## src/rtl/syzygy_adc_pkg.sv

```systemverilog
// Shared definitions for the ADC capture buffer: default sizes, FSM states and
// the offset-binary to two's-complement sample conversion.
package syzygy_adc_pkg;

  localparam int DATA_W_DEF = 12;
  localparam int ADDR_W_DEF = 8;
  localparam int FRAME_LEN  = 1 << ADDR_W_DEF;

  // Wide enough for any sample width this block is built with.
  localparam int CONV_W = 32;

  typedef enum logic [1:0] {
    ST_IDLE      = 2'd0,
    ST_WAIT_TRIG = 2'd1,
    ST_CAPTURE   = 2'd2,
    ST_DONE      = 2'd3
  } state_t;

  // Offset binary and two's complement differ only in the sign bit.
  function automatic logic [CONV_W-1:0] offset_to_twos(input logic [CONV_W-1:0] sample,
                                                       input int width);
    return sample ^ (CONV_W'(1) << (width - 1));
  endfunction

endpackage

```

## src/rtl/syzygy_adc_capture_ram.sv

```systemverilog
// Simple dual-port frame RAM: one write port, one registered read-first port.
module syzygy_adc_capture_ram
  import syzygy_adc_pkg::*;
#(
  parameter int DATA_W = DATA_W_DEF,
  parameter int ADDR_W = ADDR_W_DEF
) (
  input  logic              clk,
  input  logic              reset,
  input  logic              wr_en,
  input  logic [ADDR_W-1:0] wr_addr,
  input  logic [DATA_W-1:0] wr_data,
  input  logic              rd_en,
  input  logic [ADDR_W-1:0] rd_addr,
  output logic [DATA_W-1:0] rd_data
);

  logic [DATA_W-1:0] mem [0:(1 << ADDR_W)-1];

  // NOTE: the array has no reset so it maps onto block RAM; only the output register is reset.
  always_ff @(posedge clk) begin
    if (wr_en) mem[wr_addr] <= wr_data;
  end

  // NOTE: non-blocking updates make a same-cycle read see the old word (read-first).
  always_ff @(posedge clk or posedge reset) begin
    if (reset)      rd_data <= '0;
    else if (rd_en) rd_data <= mem[rd_addr];
  end

endmodule

```

## src/rtl/syzygy_adc_capture_buf.sv

```systemverilog
// ADC frame capture: arm/trigger FSM, sample counter and sign conversion in
// front of a dual-port frame RAM that the host reads back by address.
module syzygy_adc_capture_buf
  import syzygy_adc_pkg::*;
#(
  parameter int DATA_W = DATA_W_DEF,
  parameter int ADDR_W = ADDR_W_DEF
) (
  input  logic              clk,
  input  logic              reset,
  input  logic              arm,
  input  logic              trig_mode,
  input  logic              trig,
  input  logic              abort,
  input  logic              data_valid,
  input  logic [DATA_W-1:0] data_i,
  input  logic              rd_en,
  input  logic [ADDR_W-1:0] rd_addr,
  output logic [DATA_W-1:0] data_o,
  output logic              busy,
  output logic              done,
  output logic [ADDR_W:0]   sample_count
);

  localparam logic [ADDR_W:0] FULL_COUNT = (ADDR_W + 1)'(1) << ADDR_W;
  localparam logic [ADDR_W:0] COUNT_ONE  = (ADDR_W + 1)'(1);

  state_t            state_q, state_d;
  logic [ADDR_W:0]   count_q, count_d;
  logic              busy_q, done_q;
  logic              wr_en;
  logic [DATA_W-1:0] wr_data;

  assign wr_data = DATA_W'(offset_to_twos(CONV_W'(data_i), DATA_W));

  // NOTE: every output of this block gets a default first, so no path can infer a latch.
  always_comb begin
    state_d = state_q;
    count_d = count_q;
    wr_en   = 1'b0;
    case (state_q)
      ST_IDLE, ST_DONE: begin
        if (arm) begin
          count_d = '0;
          state_d = trig_mode ? ST_WAIT_TRIG : ST_CAPTURE;
        end
      end
      ST_WAIT_TRIG: begin
        if (abort)     state_d = ST_IDLE;
        else if (trig) state_d = ST_CAPTURE;
      end
      ST_CAPTURE: begin
        if (data_valid) begin
          wr_en   = 1'b1;
          count_d = count_q + COUNT_ONE;
          if (count_d == FULL_COUNT) state_d = ST_DONE;
        end
        // An in-flight write still lands, but abort wins over completion.
        if (abort) state_d = ST_IDLE;
      end
      default: state_d = ST_IDLE;
    endcase
  end

  always_ff @(posedge clk or posedge reset) begin
    if (reset) begin
      state_q <= ST_IDLE;
      count_q <= '0;
      busy_q  <= 1'b0;
      done_q  <= 1'b0;
    end else begin
      state_q <= state_d;
      count_q <= count_d;
      busy_q  <= (state_d == ST_WAIT_TRIG) || (state_d == ST_CAPTURE);
      done_q  <= (state_d == ST_DONE);
    end
  end

  assign busy         = busy_q;
  assign done         = done_q;
  assign sample_count = count_q;

  // The write address is the low bits of the count, so it wraps 255 -> 0 for free.
  syzygy_adc_capture_ram #(
    .DATA_W (DATA_W),
    .ADDR_W (ADDR_W)
  ) u_ram (
    .clk     (clk),
    .reset   (reset),
    .wr_en   (wr_en),
    .wr_addr (count_q[ADDR_W-1:0]),
    .wr_data (wr_data),
    .rd_en   (rd_en),
    .rd_addr (rd_addr),
    .rd_data (data_o)
  );

endmodule

```

## config.mk

```make
export PLATFORM = ihp-sg13g2
export DESIGN_NAME = syzygy_adc_capture_buf
export DESIGN_NICKNAME = d
export VERILOG_FILES = /design/src/rtl/syzygy_adc_pkg.sv /design/src/rtl/syzygy_adc_capture_ram.sv /design/src/rtl/syzygy_adc_capture_buf.sv
export SDC_FILE = /design/constraint.sdc
export NUM_CORES = 2
export LEC_CHECK = 0
export ABC_AREA = 1
export BUFFER_PORTS_ARGS = -buffer_cell sg13g2_buf_2
export CAP_MARGIN = 20
export CORE_ASPECT_RATIO = 1.2
export CORE_MARGIN = 20
export CORE_UTILIZATION = 40
export CTS_CLUSTER_SIZE = 4
export DETAILED_ROUTE_END_ITERATION = 12
export PLACE_DENSITY_LB_ADDON = 0.1
export SETUP_SLACK_MARGIN = 0.3
export SYNTH_ARGS = -nofsm -noshare
export SYNTH_HDL_FRONTEND = slang
export SYNTH_HIERARCHICAL = 1
export SYNTH_SLANG_ARGS = --single-unit
export TNS_END_PERCENT = 50
```

## constraint.sdc

```tcl
create_clock -name clk -period 1.6 [get_ports clk]
set_clock_uncertainty 0.1 [all_clocks]
set_input_delay 0.16 -clock clk [delete_from_list [all_inputs] [get_ports clk]]
set_output_delay 0.16 -clock clk [all_outputs]
set_load 0.02 [all_outputs]
```

---- Word level (Yosys, flattened, before mapping) ----
Memory sizes are Yosys's and may differ from the RTL's. A register that Yosys moved wholly into a read port is not among the register bits.
Cells that the tools add are included.
cells by class
  shift-type cells ........................ 0
  reduce and logical (&&, ||, !) cells .... 5
  multiply operators ...................... 0
  muxes and demuxes ....................... 15
  div/mod/pow operators ................... 0
  order comparisons ....................... 0
  bitwise logic cells ..................... 1
  add/sub/neg operators ................... 1
  equality and inequality tests ........... 9
operator list
  operator             number
  $mux 9               2
  $pmux 9 s2           1
  $mux 2               7
  $add 9x1->9 const B  1
  $eq 9x9->1 const B   1
  $eq 2x2->1 const B   4
  $pmux 2 s3           1
  $eq 2x1->1 const B   2
  $mux 1               4
  $ne 2x2->1 const B   2
  $reduce_and 3->1     1
  $logic_not 2->1      1
  $reduce_bool 2->1    1
  $reduce_or 2->1      1
  $logic_or 1x1->1     1
  $not 1->1            1
word-level totals
  memory bits (read-only) ................. 0
  input port bits ......................... 28
  memories kept ........................... 1
  bits in registers ....................... 13
  output and inout bits ................... 23
  latch bits .............................. 0
  word-level logic and storage cells ...... 36
  RAM bits ................................ 3072
memory list
  name       depth  width  read ports  clocked after Yosys merged registers in  wr ports  line                          text
  u_ram.mem  256    12     1           1                                        1         syzygy_adc_capture_ram.sv:18  logic [DATA_W-1:0] mem [0:(1 << ADDR_W)-1];

---- Depth between registers and ports, before layout ----
  word-level depth ........................ 8
  depth in mapped cells ................... 16
  depth with buffers taken out ............ 13

---- Cells and area by module ----
The synthesis kept the hierarchy.
by module, submodules not included
  module                  area an instance (µm²)  cells each  times used
  syzygy_adc_capture_ram  288565.8                17946       1
  syzygy_adc_capture_buf  1219.2                  84          1

---- Worst setup path after synthesis ----
Ideal clock, no wire load.
  path type ............................... reg-to-reg
  start point ............................. register state_q[0]
  end point ............................... memory u_ram/mem[215][10] (netlist name)
  stages on the path, launching flop included .. 14
  slack ................................... 97 ps
  arrival ................................. 1275 ps
  setup time .............................. 128 ps
  buffers on the path ..................... 6
  cells stage by stage .................... dfrbpq_1 inv_1 nand2_1 nor2_2 buf_2 nand3_1 buf_1 nor3_1 buf_4 buf_8 nand2_1 buf_2 buf_4 o21ai_1
on the way
  longest elaborated chain between the ends .. 4
ends and longest elaborated chain
  item                          line                          text
  start: declaration            syzygy_adc_capture_buf.sv:28  state_t state_q, state_d;
  start signal: assignment      syzygy_adc_capture_buf.sv:72  state_q <= state_d;
  $eq 2x2->1                    syzygy_adc_capture_buf.sv:41  case (state_q)
  $mux 1                        syzygy_adc_capture_buf.sv:41
  net wr_en                     syzygy_adc_capture_buf.sv:31  logic wr_en;
  $mux 1                        syzygy_adc_capture_ram.sv:22  if (wr_en) mem[wr_addr] <= wr_data;
  $mux 1 (implied by the code)  syzygy_adc_capture_ram.sv:22
  end: declaration              syzygy_adc_capture_ram.sv:18
The timed path passes the listed nets, and every way through them passes these cells.

==> key figures <==
Clock network
  • TritonCTS Buffers: 972
  • Maximum buffer depth of the clock tree: 5
  • CTS tree: built
  • Latest clock arrival within the worst-skew pair: 0.59 ns
  • Clk root buf: buf_16
  • Num Clock Sinks: 3097
  • Clock-pin slew on the worst setup and hold paths: 0.02 ns
  • H-tree levels: 7

Global route
  • Grt total ovfl: 0
  • Initial antenna violation count: 10
  • Vias in the first global route: 138000
  • Tot GR Track Use: 11.9%
  • Largest net degree at the start of global routing: 17
  • First-pass GRT wire length: 1080 mm

Worst setup path
  • Critical Path Fanout Max: 8
  • CP top delay family: simple AND/OR/NAND/NOR gates
  • Largest stage delay on the critical path: 0.31 ns
  • Crit path cell chain: buf_2 -> buf_16 -> buf_8 -> buf_8 -> buf_4 -> buf_1 -> buf_8 -> a21oi_1 -> o21ai_1 -> nand3_1 -> nand3_1 -> nand2_2 -> buf_8 -> nand2_2 -> nand3_1 -> nand3_1 -> buf_4 -> nand3_1 -> nand3_1 -> nand2_1
  • Required @ worst endpoint: 1.96 ns
  • RR Endpoint: u_ram/rd_data[9]
  • Reg2reg setup slack: -0.44 ns
  • Critical Path Source Type: input pin
  • CP Buf/Inv Count: 9
  • Reg-to-reg critical path startpoint: u_ram/mem[42][9]
  • Crit path top cell by count: nand3_1
  • CP Launch Point: rd_addr[0]
  • CP endpoint kind: register
  • Kind of critical path: in2reg
  • Slowest CP cell: nand3_1
  • R2R cell count: 14
  • Critical Path AT: 2.52 ns

Place
  • Port Buf Inserts: 50
  • RD Place Congestion: 0.476
  • Dpl hpwl: 578 mm

Hold path
  • Hold path startpoint: u_ram/mem[5][10]
  • Hold crit path type: reg2reg
  • WHS Path Cells: 2
  • WHS Endpoint: u_ram/mem[5][10]

Detailed routing
  • Detail Route Antenna Nets: 0
  • Vias: 139000
  • Vias per inst: 5.63
  • DR iter-0 viols: 7281
  • Routed wire length: 753 mm
  • WL/cell: 30.6 um
  • Remaining DRCs: 0
  • Pre-Repair DR Iteration Count: 5

Floorplan
  • Tap cell count: 0
  • Die area: 794000 um^2
  • Rows: 245
  • I/O pin total: 51
  • Initial Util: 40.3%
  • Die width: 817 um
  • Die H: 972 um
  • Core area: 719000 um^2

Synthesis
  • Mapped Cells: 18000
  • Yosys reg bits: 3097
  • Synth Area per Inst: 16.1 um^2
  • Mux share of post-synthesis cell area: 0%
  • Sequential area share after synthesis: 52.4%
  • Netlist area before placement: 290000 um^2
  • Dominant cell type by area after synthesis: dfrbpq_1
  • Yosys top cell area share: 52.4%
  • Simple-gate share of the synthesized area: 22.8%
  • Largest family of logic cells by synthesized area: simple AND/OR/NAND/NOR gates
  • Compound-cell area share of the yosys netlist: 12.9%
  • Netlist cell types: 27
  • Largest cells by area after synthesis: dfrbpq_1 52%, nand2_1 12%, o21ai_1 11%
  • Top_reg_cell synth: dfrbpq_1
  • XOR/XNOR Fraction of Synth Area: 0.00501%
  • Most frequent cell after synthesis: nand2_1
  • Warnings from Yosys: 4
  • Synth cell count leaders: 4955 x nand2_1, 3549 x o21ai_1, 3097 x dfrbpq_1

Layout
  • Area growth syn-to-layout: 35.2%
  • Register cell area after layout: 152000 um^2
  • Layout cell share with drive strength beyond 1: 17.6%
  • Fillers: 39600
  • Final #Nets: 24600
  • Footprint of the multi-input gates: 106000 um^2

Power
  • Power per cell area: 616 nW/um^2
  • Worst IR drop on VDD: 0.0236 V
  • Power Total: 241000 uW
  • Leakage: 23.5 uW

STA
  • Final-report setup violation count: 2467
  • Worst setup margin: -0.561 ns
  • Slew Limit Fails: 0
  • Final hold vios: 0
  • Fmax: 0.463 GHz
  • Post-layout min period: 2.16 ns
  • Slew @ Worst Pin: 0.476 ns
  • Pins over their fanout limit: 8
  • RSZ-0062 raised after global routing: true
  • Part of the cycle the worst path needs: 135%
  • Worst slew margin: 81.0%
  • Final hold slack: 0.182 ns

Job
  • # Max-Cap Violations: 0

Status
  • Failing checks: fanout limit, setup timing
  • Status: finished with violations
==> cell families after synthesis <==
group / Yosys count
other: 1
AND/OR/NAND/NOR: 8272
XOR/XNOR: 1
AO/OA/AOI/OAI: 4115
buffers and inverters: 2544
flip-flops: 3097
==> state kept, by name, indices dropped and copies added (netlist names) <==
name / flops
busy: 1
done: 1
sample_count: 9
state_q: 2
u_ram/mem: 3072
u_ram/rd_data: 12
==> per-stage QoR <==
| stage | std cells | util (%) | setup WS, ns | setup TNS, ns | instance area (um^2) |
|---|---|---|---|---|---|
| floorplan | 21100 | - | 0.150 | 0 | 318000 |
| global placement | 23400 | 46.6 | -1.33 | -180.83 | 335000 |
| detailed placement | 23400 | 46.6 | -1.29 | -168.64 | 335000 |
| CTS | 24500 | 53.7 | -0.470 | -320.12 | 386000 |
| global route | 24600 | 54.5 | -0.626 | -834.19 | 392000 |
| finish | 24600 | 54.5 | -0.561 | -182.10 | 392000 |
==> report_power, final <==
| part | switching [uW] | internal (uW) |
|---|---|---|
| registers | 542 | 107000 |
| clock network | 33200 | 88600 |
| logic | 7660 | 4590 |
==> tightest hold or removal path, cell delays in order, from the launching register on <==
cell      delay [ns]
dfrbpq_1        0.17
nand2_1         0.04
o21ai_1         0.04
==> layer usage <==
| metal | wire, um | vias up | track usage (%) |
|---|---|---|---|
| Metal1 | - | 72100 | - |
| Metal2 | 388000 | 63600 | 28.0 |
| Metal3 | 336000 | 2803 | 19.8 |
| Metal4 | 28200 | 39 | 0.404 |
| Metal5 | 1090 | - | 0.0496 |
==> layout make-up <==
class	count	area share, %
flip-flops and latches	3097	38.7
multi-input cells	12400	27.0
repair buffers	4396	16.3
clock buffers	984	11.3
tie cells	3072	5.69
inverters	649	0.913
diodes	19	0.0264
clock inverters	2	0.00324
==> worst max-delay path by stage <==
| stage | end | slack (ns) | depth (start not counted) |
|---|---|---|---|
| finish | u_ram/rd_data[11] | -0.56 | 20 |
| global route | u_ram/rd_data[9] | -0.63 | 14 |
| CTS | u_ram/rd_data[9] | -0.47 | 13 |
| detailed placement | u_ram/rd_data[11] | -1.29 | 22 |
| global placement | u_ram/rd_data[11] | -1.33 | 22 |
| floorplan | u_ram/mem[184][10] | 0.15 | 14 |
==> cells in the final DEF (no fill, tap or decap), drive strengths merged, types with 3 or more instances in the layout <==
cell and count:
dlygate4sd3 34, nand2b 705, nand2 4957, tiehi 3072, o21ai 3549, nor3 68
nand3 2136, buf 5346, dfrbpq 3097, nand3b 129, antennanp 19, inv 651
a21oi 564, nand4 3, nor2 272
==> timing repair <==
action	CTS	global route
hold buffers	34	0
endpoints found under the setup margin	3112	3118
cloned	0	0
endpoints found under the hold margin	1175	0
setup buffers	123	72
pin swaps	96	70
gates resized for setup	492	474
Note: power is estimated with default switching activity, not from simulation.
